$ cat src/rtl/clock_time_base_if.sv
// Key/switch inputs and time-of-day outputs of clock_time_base.
// Alarm inputs exist only when CLOCK_ALARM_EN is defined.
interface clock_time_base_if;
  logic       enable;
  logic       incMinutes;
  logic       incHours;
  logic       mode12h;
  logic [5:0] seconds;
  logic [5:0] minutes;
  logic [4:0] hours;
  logic       pm;
  logic       secondTick;
  logic       alarm;
`ifdef CLOCK_ALARM_EN
  logic       alarmEnable;
  logic [4:0] alarmHours;
  logic [5:0] alarmMinutes;
`endif

  modport master (
`ifdef CLOCK_ALARM_EN
    output alarmEnable, alarmHours, alarmMinutes,
`endif
    output enable, incMinutes, incHours, mode12h,
    input  seconds, minutes, hours, pm, secondTick, alarm
  );

  modport slave (
`ifdef CLOCK_ALARM_EN
    input  alarmEnable, alarmHours, alarmMinutes,
`endif
    input  enable, incMinutes, incHours, mode12h,
    output seconds, minutes, hours, pm, secondTick, alarm
  );
endinterface

$ cat src/rtl/clock_time_base.sv
// Time-of-day core: prescaler, hh:mm:ss carry chain, 12/24 h display, set-button auto-repeat.
// Optional alarm comparator enabled by defining CLOCK_ALARM_EN.
module clock_time_base #(
  parameter int ClockFrequency = 24_000_000,
  parameter int RepeatDelay    = 12_000_000,
  parameter int RepeatPeriod   = 2_400_000
) (
  input  logic              clock,
  input  logic              reset,
  clock_time_base_if.slave  bus
);
  localparam int PRE_W   = (ClockFrequency > 1) ? $clog2(ClockFrequency) : 1;
  localparam int RPT_MAX = (RepeatDelay > RepeatPeriod) ? RepeatDelay : RepeatPeriod;
  localparam int RPT_W   = (RPT_MAX > 1) ? $clog2(RPT_MAX) : 1;
  localparam logic [PRE_W-1:0] PRE_LAST    = PRE_W'(ClockFrequency - 1);
  localparam logic [RPT_W-1:0] DELAY_LAST  = RPT_W'(RepeatDelay - 1);
  localparam logic [RPT_W-1:0] PERIOD_LAST = RPT_W'(RepeatPeriod - 1);

  typedef enum logic [1:0] {IDLE, DELAY, REPEAT} rpt_state_e;

  logic [1:0] btn;
  logic [1:0] rpt_pulse;
  assign btn = {bus.incHours, bus.incMinutes};

  // Set-button repeat FSMs: bit 0 = minutes, bit 1 = hours
  for (genvar g = 0; g < 2; g++) begin : g_rpt
    rpt_state_e       state_q;
    logic [RPT_W-1:0] cnt_q;
    logic             pulse_q;

    always_ff @(posedge clock) begin
      if (!reset) begin
        state_q <= IDLE;
        cnt_q   <= '0;
        pulse_q <= 1'b0;
      end else begin
        pulse_q <= 1'b0;
        if (!btn[g]) begin
          state_q <= IDLE;
          cnt_q   <= '0;
        end else begin
          case (state_q)
            IDLE: begin
              state_q <= DELAY;
              cnt_q   <= '0;
              pulse_q <= 1'b1;
            end
            DELAY: begin
              if (cnt_q == DELAY_LAST) begin
                state_q <= REPEAT;
                cnt_q   <= '0;
                pulse_q <= 1'b1;
              end else begin
                cnt_q <= cnt_q + 1'b1;
              end
            end
            REPEAT: begin
              if (cnt_q == PERIOD_LAST) begin
                cnt_q   <= '0;
                pulse_q <= 1'b1;
              end else begin
                cnt_q <= cnt_q + 1'b1;
              end
            end
            default: begin
              state_q <= IDLE;
              cnt_q   <= '0;
            end
          endcase
        end
      end
    end

    assign rpt_pulse[g] = pulse_q;
  end

  logic [PRE_W-1:0] pre_q, pre_d;
  logic [5:0]       sec_q, sec_d;
  logic [5:0]       min_q, min_d;
  logic [4:0]       h24_q, h24_d;
  logic             tick_out_q, tick_out_d;
  logic             tick;

  assign tick = bus.enable && (pre_q == PRE_LAST);

  // A set pulse takes priority and swallows a coincident tick
  always_comb begin
    pre_d      = pre_q;
    sec_d      = sec_q;
    min_d      = min_q;
    h24_d      = h24_q;
    tick_out_d = 1'b0;
    if (rpt_pulse != 2'b00) begin
      pre_d = '0;
      sec_d = '0;
      if (rpt_pulse[0]) min_d = (min_q == 6'd59) ? 6'd0 : min_q + 6'd1;
      if (rpt_pulse[1]) h24_d = (h24_q == 5'd23) ? 5'd0 : h24_q + 5'd1;
    end else if (tick) begin
      pre_d      = '0;
      tick_out_d = 1'b1;
      if (sec_q == 6'd59) begin
        sec_d = 6'd0;
        if (min_q == 6'd59) begin
          min_d = 6'd0;
          h24_d = (h24_q == 5'd23) ? 5'd0 : h24_q + 5'd1;
        end else begin
          min_d = min_q + 6'd1;
        end
      end else begin
        sec_d = sec_q + 6'd1;
      end
    end else if (bus.enable) begin
      pre_d = pre_q + 1'b1;
    end
  end

  always_ff @(posedge clock) begin
    if (!reset) begin
      pre_q      <= '0;
      sec_q      <= '0;
      min_q      <= '0;
      h24_q      <= '0;
      tick_out_q <= 1'b0;
    end else begin
      pre_q      <= pre_d;
      sec_q      <= sec_d;
      min_q      <= min_d;
      h24_q      <= h24_d;
      tick_out_q <= tick_out_d;
    end
  end

  logic [4:0] h12;
  always_comb begin
    h12 = (h24_q >= 5'd12) ? h24_q - 5'd12 : h24_q;
    if (h12 == 5'd0) h12 = 5'd12;
  end

  assign bus.seconds    = sec_q;
  assign bus.minutes    = min_q;
  assign bus.hours      = bus.mode12h ? h12 : h24_q;
  assign bus.pm         = (h24_q >= 5'd12);
  assign bus.secondTick = tick_out_q;

`ifdef CLOCK_ALARM_EN
  logic alarm_q, alarm_d;
  assign alarm_d = bus.alarmEnable && (h24_q == bus.alarmHours) && (min_q == bus.alarmMinutes);

  always_ff @(posedge clock) begin
    if (!reset) alarm_q <= 1'b0;
    else        alarm_q <= alarm_d;
  end

  assign bus.alarm = alarm_q;
`else
  assign bus.alarm = 1'b0;
`endif
endmodule

$ cat src/flat_wrapper.sv
// flat-port wrapper written by rule: the top's interface ports become plain ports
module clock_time_base_flat 
#(
  parameter int ClockFrequency = 24_000_000,
  parameter int RepeatDelay    = 12_000_000,
  parameter int RepeatPeriod   = 2_400_000
)
  (clock, reset, bus_enable, bus_incMinutes, bus_incHours, bus_mode12h, bus_seconds, bus_minutes, bus_hours, bus_pm, bus_secondTick, bus_alarm);
  clock_time_base_if bus_i ();
  input  logic clock;
  input  logic reset;
  input wire logic [$bits(bus_i.enable)-1:0] bus_enable;
  input wire logic [$bits(bus_i.incMinutes)-1:0] bus_incMinutes;
  input wire logic [$bits(bus_i.incHours)-1:0] bus_incHours;
  input wire logic [$bits(bus_i.mode12h)-1:0] bus_mode12h;
  output wire logic [$bits(bus_i.seconds)-1:0] bus_seconds;
  output wire logic [$bits(bus_i.minutes)-1:0] bus_minutes;
  output wire logic [$bits(bus_i.hours)-1:0] bus_hours;
  output wire logic [$bits(bus_i.pm)-1:0] bus_pm;
  output wire logic [$bits(bus_i.secondTick)-1:0] bus_secondTick;
  output wire logic [$bits(bus_i.alarm)-1:0] bus_alarm;
  assign bus_i.enable = bus_enable;
  assign bus_i.incMinutes = bus_incMinutes;
  assign bus_i.incHours = bus_incHours;
  assign bus_i.mode12h = bus_mode12h;
  assign bus_seconds = bus_i.seconds;
  assign bus_minutes = bus_i.minutes;
  assign bus_hours = bus_i.hours;
  assign bus_pm = bus_i.pm;
  assign bus_secondTick = bus_i.secondTick;
  assign bus_alarm = bus_i.alarm;
  clock_time_base #(.ClockFrequency(ClockFrequency), .RepeatDelay(RepeatDelay), .RepeatPeriod(RepeatPeriod)) u_core (.clock(clock), .reset(reset), .bus(bus_i));
endmodule
$ cat config.mk
export PLATFORM = ihp-sg13g2
export DESIGN_NAME = clock_time_base_flat
export DESIGN_NICKNAME = d
export VERILOG_FILES = /design/src/rtl/clock_time_base_if.sv /design/src/rtl/clock_time_base.sv /design/src/flat_wrapper.sv
export SDC_FILE = /design/constraint.sdc
export NUM_CORES = 1
export LEC_CHECK = 0
export BUFFER_PORTS_ARGS = -buffer_cell sg13g2_buf_2
export CAP_MARGIN = 20
export CELL_PAD_IN_SITES_DETAIL_PLACEMENT = 2
export CELL_PAD_IN_SITES_GLOBAL_PLACEMENT = 2
export CORE_MARGIN = 24
export CORE_UTILIZATION = 40
export DETAILED_ROUTE_END_ITERATION = 16
export MAX_ROUTING_LAYER = Metal4
export PLACE_DENSITY_LB_ADDON = 0.1
export REMOVE_ABC_BUFFERS = 1
export SYNTH_ARGS = -nofsm -noshare
export SYNTH_HDL_FRONTEND = slang
export SYNTH_SLANG_ARGS = --single-unit
$ cat constraint.sdc
create_clock -name clock -period 3.6 [get_ports clock]
set_input_delay 0.18 -clock clock [delete_from_list [all_inputs] [get_ports clock]]
set_output_delay 0.18 -clock clock [all_outputs]
set_load 0.05 [all_outputs]
==> summary.txt, run 1 <==
Finish
  • Ant diodes: 0
  • Commonest cells after routing, fill and taps aside: dfrbpq_1 (97), tiehi (97), nor2_1 (83)
  • Final net count: 691
  • Number of fill cells: 1441
  • Register area: 4752 um2
  • Multi-input gate area: 4193 um2
  • Finished Cell Area: 10950 um2
  • Synthesis-to-layout area growth: 17.18%
  • Layout cell share with drive strength beyond 1: 7.163%

Critical path
  • Worst setup EP type: flop
  • R2r endpoint: u_core.pre_q[22]$_SDFFE_PP0P_
  • Slowest Stage Delay on Critical Path: 0.54 ns
  • Critical-path top delay cell: nand4_1
  • Flop2flop setup slack: 1.66 ns
  • Kind of critical path: reg -> reg
  • Reg2reg start: u_core.pre_q[0]$_SDFFE_PP0P_
  • Arr. time, crit path: 2.12 ns
  • CP Launch Type: flop
  • CP Max Fanout: 8
  • Most common cell on crit path: nand4_1
  • Reg2Reg Depth: 6
  • Worst path required time: 3.78 ns
  • Crit path cell chain: nand4_1 -> nor4_2 -> nand4_1 -> nor3_1 -> xnor2_1 -> nor2_1

Global route
  • Metal3 Use GR: 8.776%
  • Via count of the first global-routing pass: 4426
  • Metal4 Track Usage GR: 0%
  • Largest net degree at the start of global routing: 17
  • Grt total ovfl: 0
  • Layer with the highest usage: Metal2
  • First-pass GRT wire length: 27480 um
  • Initial antenna violation count: 0
  • GR Util Metal2: 15.17%
  • GRT Util Overall: 8.048%

Outcome
  • Status: finished with violations
  • Violated checks: max-fanout violations

Floorplanning
  • Core ar.: 22500 um2
  • Tap Count: 0
  • Die Ht: 200.9 um
  • Die area: 40340 um2
  • Top-Level Pins: 26
  • # rows: 39
  • Die width: 200.9 um
  • Starting Density: 41.53%

Synthesis
  • #FFs+latches synth: 97
  • Syn Std Cell Area: 9346 um2
  • Yosys top cell area share: 50.84%
  • Mapped Cells: 563
  • Post-synthesis sequential area ratio: 50.84%
  • Post-synthesis cell type count: 35
  • Prevailing post-synth register cell: dfrbpq_1
  • Leading area contributor after synthesis: dfrbpq_1
  • Cells taking the most area after synthesis: dfrbpq_1 (51%), nor2_1 (6.4%), xnor2_1 (6.4%), xor2_1 (5.0%), nand2_1 (3.3%)
  • YS warnings: 1
  • Syn_area_per_cell: 16.60 um2

Timing
  • Post-Route Skew: 0.005226 ns
  • Worst-Margin Slew: 0.5174 ns
  • RSZ-0062 raised after global routing: no
  • Final hold violation count: 0
  • Final Max Tran Viols: 0
  • Max-fanout violation count: 1
  • Final worst-path cycle share: 53.85%
  • Final period demand of the worst path: 1.939 ns
  • Worst slew margin: 79.36%
  • Post-route setup slack: 1.661 ns
  • Setup TNS: 0 ns
  • Max Fclk: 515.9 MHz
  • Finish-stage setup viols: 0

Place
  • Place WS: 1.643 ns
  • Detail Placement HPWL: 12550 um
  • # port buffers: 24
  • Post-DP Area: 10120 um2
  • RD Place Congestion: 0.5883

Power and ir drop
  • Comb power frac: 2.2%
  • Lkg Pwr: 747.5 nW
  • Total power: 0.002541 W
  • Clock network power share: 39.9%
  • Cell-internal power: 0.002157 W
  • Sw Share: 15.09%
  • Switching pwr: 0.0003833 W
  • Pwr dens: 232.0 nW/um2
  • Seq pwr share: 57.9%
  • Peak VDD IR: 0.006276 V

Min path
  • Hold path depth: 3
  • Worst Hold Path EP: u_core.g_rpt[1].state_q[1]$_SDFFE_PN0P_
  • HP Class: in -> reg
  • Hold path startpoint: bus_incHours

Routing
  • Vias after detailed routing: 3927
  • Vias per cell: 5.626
  • Detailed Route Iter0 Violations: 144
  • Wire per inst: 23.43 um
  • Final wirelength: 16360 um
  • Antenna viol nets, final: 0
  • DRC: 0
  • Router iterations before antenna repair: 4

CTS
  • Clock sink count: 97
  • CTS tree: built
  • Clock root buffer: buf_8
  • Postcts setup bufs: 0
  • Inserted Clock Buffers: 17
  • CTS clk-pin slew, worst paths: 0.03 ns
  • H-Tree Level Count: 4
  • Skew-Pair Late Insertion Delay: 0.30 ns
  • CTS Buffer Depth: 2
  • Cts repair resizes: 0
  • Hold_buf cts: 0

Flow run
  • Max-cap viol count: 0
==> stage by stage <==
step                      cells  util [%]  hold WS [ns]
after floorplan             629         -        0.2671
after global placement      666     44.98        0.2985
after detailed placement    666     44.98        0.3073
after CTS                   698     48.67       0.07810
after global routing        698     48.67       0.09125
final                       698     48.67        0.1010
==> cells in the mapped netlist (all sizes together) (15+ instances only) <==
master,n
dfrbpq,97
nor2,83
nand2,42
xnor2,41
nor3,32
xor2,32
buf,30
inv,28
nand4,24
a21oi,21
nand3,19
nor4,19
o21ai,15
==> worst max path at each step <==
stage / startpoint / end / slack, ns / cells past startpoint
after floorplan: u_core.pre_q[1]$_SDFFE_PP0P_ / u_core.pre_q[24]$_SDFFE_PP0P_ / 2.04 / 6
after global placement: bus_enable / u_core.pre_q[24]$_SDFFE_PP0P_ / 1.76 / 7
after detailed placement: bus_enable / u_core.pre_q[22]$_SDFFE_PP0P_ / 1.64 / 7
after CTS: u_core.pre_q[0]$_SDFFE_PP0P_ / u_core.pre_q[24]$_SDFFE_PP0P_ / 1.66 / 6
after global routing: u_core.pre_q[1]$_SDFFE_PP0P_ / u_core.pre_q[22]$_SDFFE_PP0P_ / 1.46 / 6
final: u_core.pre_q[0]$_SDFFE_PP0P_ / u_core.pre_q[22]$_SDFFE_PP0P_ / 1.66 / 6
==> cells by family after synthesis <==
group                  share of synthesized area, %
AND/OR/NAND/NOR                               28.56
flip-flops                                    50.84
XOR/XNOR                                      11.34
buffers and inverters                         4.135
AO/OA/AOI/OAI                                 4.193
multiplexers                                 0.7766
other                                        0.1553
==> layout make-up <==
type,count,share of cell area (%)
Sequential cell,97,43.39
Timing Repair Buffer,37,2.850
Inverter,28,1.392
Clock buffer,17,6.842
Clock inverter,15,0.7455
Tie cell,98,6.494
Multi-Input combinational cell,406,38.29
==> power groups by stage <==
| stage | registers, W | logic, W | clock network, W |
|---|---|---|---|
| floorplan | 0.00149 | 0.0000333 | 0 |
| CTS | 0.00147 | 0.0000539 | 0.00104 |
| detailed placement | 0.00148 | 0.0000538 | 0 |
| global route | 0.00147 | 0.0000634 | 0.00108 |
| finish | 0.00147 | 0.0000550 | 0.00102 |
| global placement | 0.00148 | 0.0000525 | 0 |
==> critical path, delay by kind of cell, from the launching register on <==
kind / cells / cell delay (ns)
xor gates and xnor gates: 1 / 0.13
DFF: 1 / 0.22
and+or+nand+nor: 5 / 1.46
==> metal layers <==
| layer | up-vias | wire, um |
|---|---|---|
| Metal5 | - | 0 |
| Metal4 | 0 | 170 |
| Metal3 | 26 | 6800 |
| Metal2 | 1762 | 9385 |
| Metal1 | 2139 | - |
==> state kept, by name, indices dropped and copies added, names as in the netlist <==
signal                 count
u_core.h24_q               5
u_core.g_rpt.pulse_q       2
u_core.pre_q              25
u_core.bus.minutes         6
u_core.g_rpt.state_q       4
u_core.bus.seconds         6
u_core.g_rpt.cnt_q        48
u_core.bus.secondTick      1
Power figures use the tool's default switching activity.
==> run 2: changes to the inputs <==
clock period = 1.99 ns   (was 3.6 ns; I/O delays follow)
==> run 2 against run 1 <==
The flow still finishes with violations (max-fanout violations). Sequential power grew 81%. Clock skew is 0.0013 ns lower. Critical path depth unchanged. Clock power rose by 79%. Total power up 81%. Largest power group unchanged.
==> summary.txt, run 2 (synthesized netlist as in run 1, its figures left out) <==
Outcome
  • Status: finished with violations (unchanged)
  • Violated checks: max-fanout violations (unchanged)

Critical path
  • Kind of critical path: reg -> reg (unchanged)
  • CP startpoint: u_core.g_rpt[0].cnt_q[1]$_SDFF_PN0_ (was u_core.pre_q[0]$_SDFFE_PP0P_)
  • Worst path required time: 2.16 ns (was 3.78 ns)
  • Reg2reg start: u_core.g_rpt[0].cnt_q[1]$_SDFF_PN0_ (was u_core.pre_q[0]$_SDFFE_PP0P_)
  • Critical path endpoint: u_core.g_rpt[0].cnt_q[19]$_SDFF_PN0_ (was u_core.pre_q[22]$_SDFFE_PP0P_)
  • Flop2flop setup slack: 0.32 ns (was 1.66 ns)
  • R2r endpoint: u_core.g_rpt[0].cnt_q[19]$_SDFF_PN0_ (was u_core.pre_q[22]$_SDFFE_PP0P_)
  • Reg2Reg Depth: 6 (unchanged)
  • CP Launch Type: flop (unchanged)
  • Worst setup EP type: flop (unchanged)
  • CP Max Fanout: 8 (unchanged)
  • Arr. time, crit path: 1.84 ns (was 2.12 ns)

Floorplanning
  • Tap Count: 0 (unchanged)
  • # rows: 39 (unchanged)
  • Starting Density: 41.53% (unchanged)
  • Top-Level Pins: 26 (unchanged)
  • Die area: 40340 um2 (unchanged)
  • Die Ht: 200.9 um (unchanged)
  • Die width: 200.9 um (unchanged)
  • Core ar.: 22500 um2 (unchanged)

Timing
  • Final hold violation count: 0 (unchanged)
  • Post-Route Skew: 0.003908 ns (was 0.005226 ns)
  • RSZ-0062 raised after global routing: no (unchanged)
  • Final Max Tran Viols: 0 (unchanged)
  • Worst-Margin Slew: 0.4031 ns (was 0.5174 ns)
  • Max Fclk: 599.6 MHz (was 515.9 MHz)
  • Final period demand of the worst path: 1.668 ns (was 1.939 ns)
  • Finish-stage setup viols: 0 (unchanged)
  • Hold WS: 0.02648 ns (was 0.1010 ns)
  • Max-fanout violation count: 1 (unchanged)
  • Final worst-path cycle share: 83.81% (was 53.85%)
  • Setup TNS: 0 ns (unchanged)
  • Post-route setup slack: 0.3221 ns (was 1.661 ns)
  • Worst slew margin: 83.92% (was 79.36%)

Global route
  • Initial antenna violation count: 0 (unchanged)
  • Largest net degree at the start of global routing: 17 (unchanged)
  • GR Util Metal2: 15.50% (was 15.17%)
  • Metal4 Track Usage GR: 0% (unchanged)
  • Via count of the first global-routing pass: 4403 (was 4426)
  • GRT Util Overall: 8.021% (was 8.048%)
  • Metal3 Use GR: 8.447% (was 8.776%)
  • First-pass GRT wire length: 27230 um (was 27480 um)
  • Grt total ovfl: 0 (unchanged)
  • Layer with the highest usage: Metal2 (unchanged)

Finish
  • Layout cell share with drive strength beyond 1: 7.133% (was 7.163%)
  • Biggest regs: u_core.g_rpt.cnt_q: 48 flops, u_core.pre_q: 25 flops (unchanged)
  • Ant diodes: 0 (unchanged)
  • Synthesis-to-layout area growth: 17.51% (was 17.18%)
  • Commonest cells after routing, fill and taps aside: dfrbpq_1 (97), tiehi (97), nor2_1 (83) (unchanged)
  • Final net count: 694 (was 691)
  • Max reg flops: 48 (unchanged)
  • Most flop-heavy register: u_core.g_rpt.cnt_q (unchanged)

CTS
  • CTS clk-pin slew, worst paths: 0.03 ns (about the same)
  • CTS Buffer Depth: 2 (unchanged)
  • Clock sink count: 97 (unchanged)
  • H-Tree Level Count: 4 (unchanged)
  • Clock root buffer: buf_8 (unchanged)
  • Skew-Pair Late Insertion Delay: 0.30 ns (about the same)
  • CTS tree: built (unchanged)
  • Inserted Clock Buffers: 17 (unchanged)

Routing
  • DRC: 0 (unchanged)
  • Detailed Route Iter0 Violations: 175 (was 144)
  • Wire per inst: 23.62 um (was 23.43 um)
  • Antenna viol nets, final: 0 (unchanged)
  • Router iterations before antenna repair: 4 (unchanged)
  • Vias after detailed routing: 3913 (was 3927)
  • Final wirelength: 16560 um (was 16360 um)
  • Vias per cell: 5.582 (was 5.626)

Flow run
  • Max-cap viol count: 0 (unchanged)

Min path
  • HP Class: in -> reg (unchanged)

Power and ir drop
  • Pwr dens: 417.8 nW/um2 (was 232.0 nW/um2)
  • Lkg Pwr: 748.5 nW (was 747.5 nW)
  • Peak VDD IR: 0.01280 V (was 0.006276 V)

Place
  • Place WS: 0.3347 ns (was 1.643 ns)
  • RD Place Congestion: 0.5887 (was 0.5883)
  • Detail Placement HPWL: 12730 um (was 12550 um)
  • # port buffers: 24 (unchanged)
==> run 2: worst min path at each step <==
| stage | startpoint | end | slack, ns | cells after the start |
|---|---|---|---|---|
| finish | bus_enable | u_core.pre_q[0]$_SDFFE_PP0P_ | 0.03 | 3 |
| CTS | bus_enable | u_core.pre_q[0]$_SDFFE_PP0P_ | 0.009 | 3 |
| global route | bus_enable | u_core.pre_q[0]$_SDFFE_PP0P_ | 0.01 | 3 |
| global placement | u_core.g_rpt[0].cnt_q[0]$_SDFF_PN0_ | u_core.g_rpt[0].cnt_q[0]$_SDFF_PN0_ | 0.29 | 1 |
| floorplan | reset | u_core.bus.minutes[3]$_SDFFE_PN0P_ | 0.19 | 2 |
| detailed placement | u_core.g_rpt[0].cnt_q[0]$_SDFF_PN0_ | u_core.g_rpt[0].cnt_q[0]$_SDFF_PN0_ | 0.31 | 1 |
==> run 2: stage by stage <==
| step | instances | instance area, um2 | total power, W | utilization [%] |
|---|---|---|---|---|
| finish | 701 | 10980 | 0.004589 | 48.81 |
| global route | 701 | 10980 | 0.004724 | 48.81 |
| CTS | 701 | 10980 | 0.004630 | 48.81 |
| detailed placement | 668 | 10140 | 0.002783 | 45.04 |
| global placement | 668 | 10140 | 0.002780 | 45.04 |
| floorplan | 629 | 9809 | 0.002749 | - |
==> run 2: layout make-up <==
cell class | count | area [um2]
fill | 1438 | 11520
clock buffer | 17 | 749.3
multi-input combinational | 406 | 4193
sequential | 97 | 4752
tie | 98 | 711.2
clock inverter | 15 | 81.65
timing repair buffer | 40 | 342.9
inverter | 28 | 152.4
==> run 2: critical path: stages, from the launching register on <==
cell and delay, ns:
dfrbpq_1 0.22, and4_1 0.27, and4_1 0.25, nand4_1 0.38, nor4_1 0.24, xnor2_1 0.14
nor2_1 0.05
==> run 2: metal layers <==
| metal | wire [um] | up-vias | share of wire, % |
|---|---|---|---|
| Metal5 | 0 | - | 0 |
| Metal4 | 160 | 0 | 0.97 |
| Metal3 | 6663 | 33 | 40 |
| Metal1 | - | 2139 | - |
| Metal2 | 9734 | 1741 | 59 |
==> run 2: where the power goes <==
part           total [W]  internal [W]  switching, W
Clock            0.00183       0.00123      0.000599
Sequential       0.00266       0.00265    0.00000913
Combinational   0.000102     0.0000245     0.0000772
==> run 2: repair_timing <==
item                      in CTS  in global routing
hold buffers                   1                  0
hold endpoints to repair       2                  0
setup buffers                  0                  0
gates resized for setup        0                  0
==> run 3: changes to the inputs <==
clock period = 1.55 ns   (was 1.99 ns; I/O delays follow)
==> run 3 against run 2 <==
Clock skew down 0.00078 ns. Worst hold slack gained 0.0023 ns. Clock-buffer cell count is the same. Die area stayed put. The run still ends with max-fanout violations unresolved. Register-to-register slack worse by 0.24 ns. Largest cell class unchanged. First-iteration DRC count shrank 9.1%. Critical endpoint is now u_core.h24_q[2]$_SDFFE_PN0P_. Sequential cell count unchanged. Total power rose by 29%. Utilization up 0.94 points. Sequential share of layout area is 0.82 points lower. Clock power up 30%. Worst setup slack got worse by 0.24 ns.
==> summary.txt, run 3 (synthesized netlist as in run 1, its figures left out) <==
Outcome
  • Status: finished with violations (unchanged)
  • Violated checks: max-fanout violations (unchanged)

CTS
  • CTS tree: built (unchanged)
  • Clock root buffer: buf_8 (unchanged)
  • Skew-Pair Late Insertion Delay: 0.30 ns (about the same)
  • H-Tree Level Count: 4 (unchanged)
  • Inserted Clock Buffers: 17 (unchanged)
  • CTS Buffer Depth: 2 (unchanged)
  • Clock sink count: 97 (unchanged)
  • CTS clk-pin slew, worst paths: 0.03 ns (about the same)

Place
  • Post-DP Area: 10270 um2 (was 10140 um2)
  • Detail Placement HPWL: 12870 um (was 12730 um)
  • RD Place Congestion: 0.5896 (was 0.5887)
  • # port buffers: 24 (unchanged)
  • Place WS: 0.01444 ns (was 0.3347 ns)

Global route
  • First-pass GRT wire length: 27500 um (was 27230 um)
  • Layer with the highest usage: Metal2 (unchanged)
  • Via count of the first global-routing pass: 4486 (was 4403)
  • Metal3 Use GR: 8.612% (was 8.447%)
  • GRT Util Overall: 8.069% (was 8.021%)
  • Largest net degree at the start of global routing: 17 (unchanged)
  • Grt total ovfl: 0 (unchanged)
  • Metal4 Track Usage GR: 0% (unchanged)
  • Initial antenna violation count: 0 (unchanged)
  • GR Util Metal2: 15.44% (was 15.50%)

Power and ir drop
  • Peak VDD IR: 0.006789 V (was 0.01280 V)
  • Switching pwr: 0.0009035 W (was 0.0006857 W)
  • Sw Share: 15.26% (was 14.94%)
  • Lkg Pwr: 738.0 nW (was 748.5 nW)
  • Clock network power share: 40.0% (was 39.8%)
  • Pwr dens: 528.8 nW/um2 (was 417.8 nW/um2)
  • Seq pwr share: 57.7% (was 58.0%)
  • Cell-internal power: 0.005016 W (was 0.003902 W)
  • Comb power frac: 2.3% (was 2.2%)

Routing
  • Final wirelength: 16700 um (was 16560 um)
  • Wire per inst: 23.07 um (was 23.62 um)
  • Router iterations before antenna repair: 5 (was 4)
  • Detailed Route Iter0 Violations: 159 (was 175)
  • Vias after detailed routing: 3980 (was 3913)
  • Antenna viol nets, final: 0 (unchanged)
  • Vias per cell: 5.497 (was 5.582)
  • DRC: 0 (unchanged)

Min path
  • HP Class: in -> reg (unchanged)
  • Hold path depth: 5 (was 3)

Critical path
  • Worst setup EP type: flop (unchanged)
  • WP buf/inv: 2 (was 0)
  • Critical-path top delay cell: dfrbpq_1 (was nand4_1)
  • CP Max Fanout: 5 (was 8)
  • CP Launch Type: flop (unchanged)
  • Arr. time, crit path: 1.66 ns (was 1.84 ns)
  • Worst path required time: 1.73 ns (was 2.16 ns)
  • Kind of critical path: reg -> reg (unchanged)
  • Levels on crit path: 8 (was 6)
  • Most common cell on crit path: nand4_1 (was and4_1)
  • Crit path cell chain: nand4_1 -> buf_4 -> nor4_1 -> nand4_1 -> o21ai_1 -> buf_1 -> nand2_1 -> mux2_1 (was and4_1 -> and4_1 -> nand4_1 -> nor4_1 -> xnor2_1 -> nor2_1)
  • Crit-path leading delay family: simple AND/OR/NAND/NOR gates (unchanged)
  • Slowest Stage Delay on Critical Path: 0.23 ns (was 0.38 ns)
  • Reg2Reg Depth: 8 (was 6)

Timing
  • Final worst-path cycle share: 95.00% (was 83.81%)
  • Max-fanout violation count: 1 (unchanged)
  • Final Max Tran Viols: 0 (unchanged)
  • Final period demand of the worst path: 1.472 ns (was 1.668 ns)
  • Post-Route Skew: 0.003131 ns (was 0.003908 ns)
  • Max Fclk: 679.1 MHz (was 599.6 MHz)
  • Final hold violation count: 0 (unchanged)
  • Worst slew margin: 84.85% (was 83.92%)
  • Finish-stage setup viols: 0 (unchanged)
  • Worst-Margin Slew: 0.3799 ns (was 0.4031 ns)
  • Post-route setup slack: 0.07757 ns (was 0.3221 ns)

Floorplanning
  • # rows: 39 (unchanged)
  • Top-Level Pins: 26 (unchanged)
  • Starting Density: 41.53% (unchanged)
  • Die width: 200.9 um (unchanged)
  • Core ar.: 22500 um2 (unchanged)
  • Die area: 40340 um2 (unchanged)
  • Die Ht: 200.9 um (unchanged)
  • Tap Count: 0 (unchanged)

Finish
  • Biggest regs: u_core.g_rpt.cnt_q: 48 flops, u_core.pre_q: 25 flops (unchanged)
  • Most flop-heavy register: u_core.g_rpt.cnt_q (unchanged)
  • Commonest cells after routing, fill and taps aside: dfrbpq_1 (97), tiehi (97), nor2_1 (83) (unchanged)
  • Finished Cell Area: 11190 um2 (was 10980 um2)
  • Final net count: 717 (was 694)
  • Layout cell share with drive strength beyond 1: 7.873% (was 7.133%)
  • Max reg flops: 48 (unchanged)
  • Number of fill cells: 1423 (was 1438)
  • Synthesis-to-layout area growth: 19.78% (was 17.51%)
  • Ant diodes: 0 (unchanged)

Flow run
  • Max-cap viol count: 0 (unchanged)
==> run 3: timing repair <==
action                                  4_1_cts  5_1_grt
setup buffers                                 1        1
hold buffers                                  3        0
hold endpoints to repair                      5        0
gates resized for setup                       1        4
pin swaps                                     1        1
endpoints found under the setup margin        3        9
==> run 3: cell type report <==
class / count / area (um2) / share of cell area (%)
repair buffers: 63 / 540.7 / 4.830
tie cells: 98 / 711.2 / 6.353
inverters: 28 / 152.4 / 1.361
multi-input cells: 406 / 4208 / 37.59
clock buffers: 17 / 749.3 / 6.694
flip-flops and latches: 97 / 4752 / 42.45
clock inverters: 15 / 81.65 / 0.7293
==> run 3: stage by stage <==
step | cells | util, % | TNS [ns] | power [W] | hold slack (ns)
final | 724 | 49.75 | 0 | 0.005920 | 0.02882
after global routing | 724 | 49.75 | -0.00003342 | 0.006098 | 0.03258
after CTS | 723 | 49.69 | 0 | 0.005972 | 0.01398
after detailed placement | 687 | 45.66 | 0 | 0.003576 | 0.2935
after global placement | 687 | 45.66 | 0 | 0.003572 | 0.2922
after floorplan | 629 | - | -0.02320 | 0.003529 | 0.1646
==> run 3: per-layer routing <==
layer,vias up,part of all wire [%],wire length [um]
Metal3,21,41,6912
Metal4,0,0.61,102
Metal1,2186,-,-
Metal5,-,0,0
Metal2,1773,58,9687
==> run 3: path summary, 6_finish.rpt <==
kind,from,to,slack (ns)
worst min-delay path,bus_incMinutes,u_core.g_rpt[0].state_q[0]$_SDFFE_PN0P_,0.03
worst max register to register,u_core.pre_q[0]$_SDFFE_PP0P_,u_core.h24_q[2]$_SDFFE_PN0P_,0.08
worst max-delay path,u_core.pre_q[0]$_SDFFE_PP0P_,u_core.h24_q[2]$_SDFFE_PN0P_,0.08
worst min register to register,u_core.g_rpt[0].cnt_q[0]$_SDFF_PN0_,u_core.g_rpt[0].cnt_q[0]$_SDFF_PN0_,0.32
==> run 3: power groups by stage <==
stage	logic, W	registers, W	clock network (W)
finish	0.000135	0.00342	0.00237
global route	0.000154	0.00342	0.00253
CTS	0.000133	0.00342	0.00242
detailed placement	0.000128	0.00345	0
global placement	0.000125	0.00345	0
floorplan	0.0000773	0.00345	0
==> run 3: worst reg2reg max path, stage by stage, from the launching register on <==
cell	delay [ns]
dfrbpq_1	0.23
nand4_1	0.13
buf_4	0.12
nor4_1	0.17
nand4_1	0.17
o21ai_1	0.16
buf_1	0.14
nand2_1	0.08
mux2_1	0.15
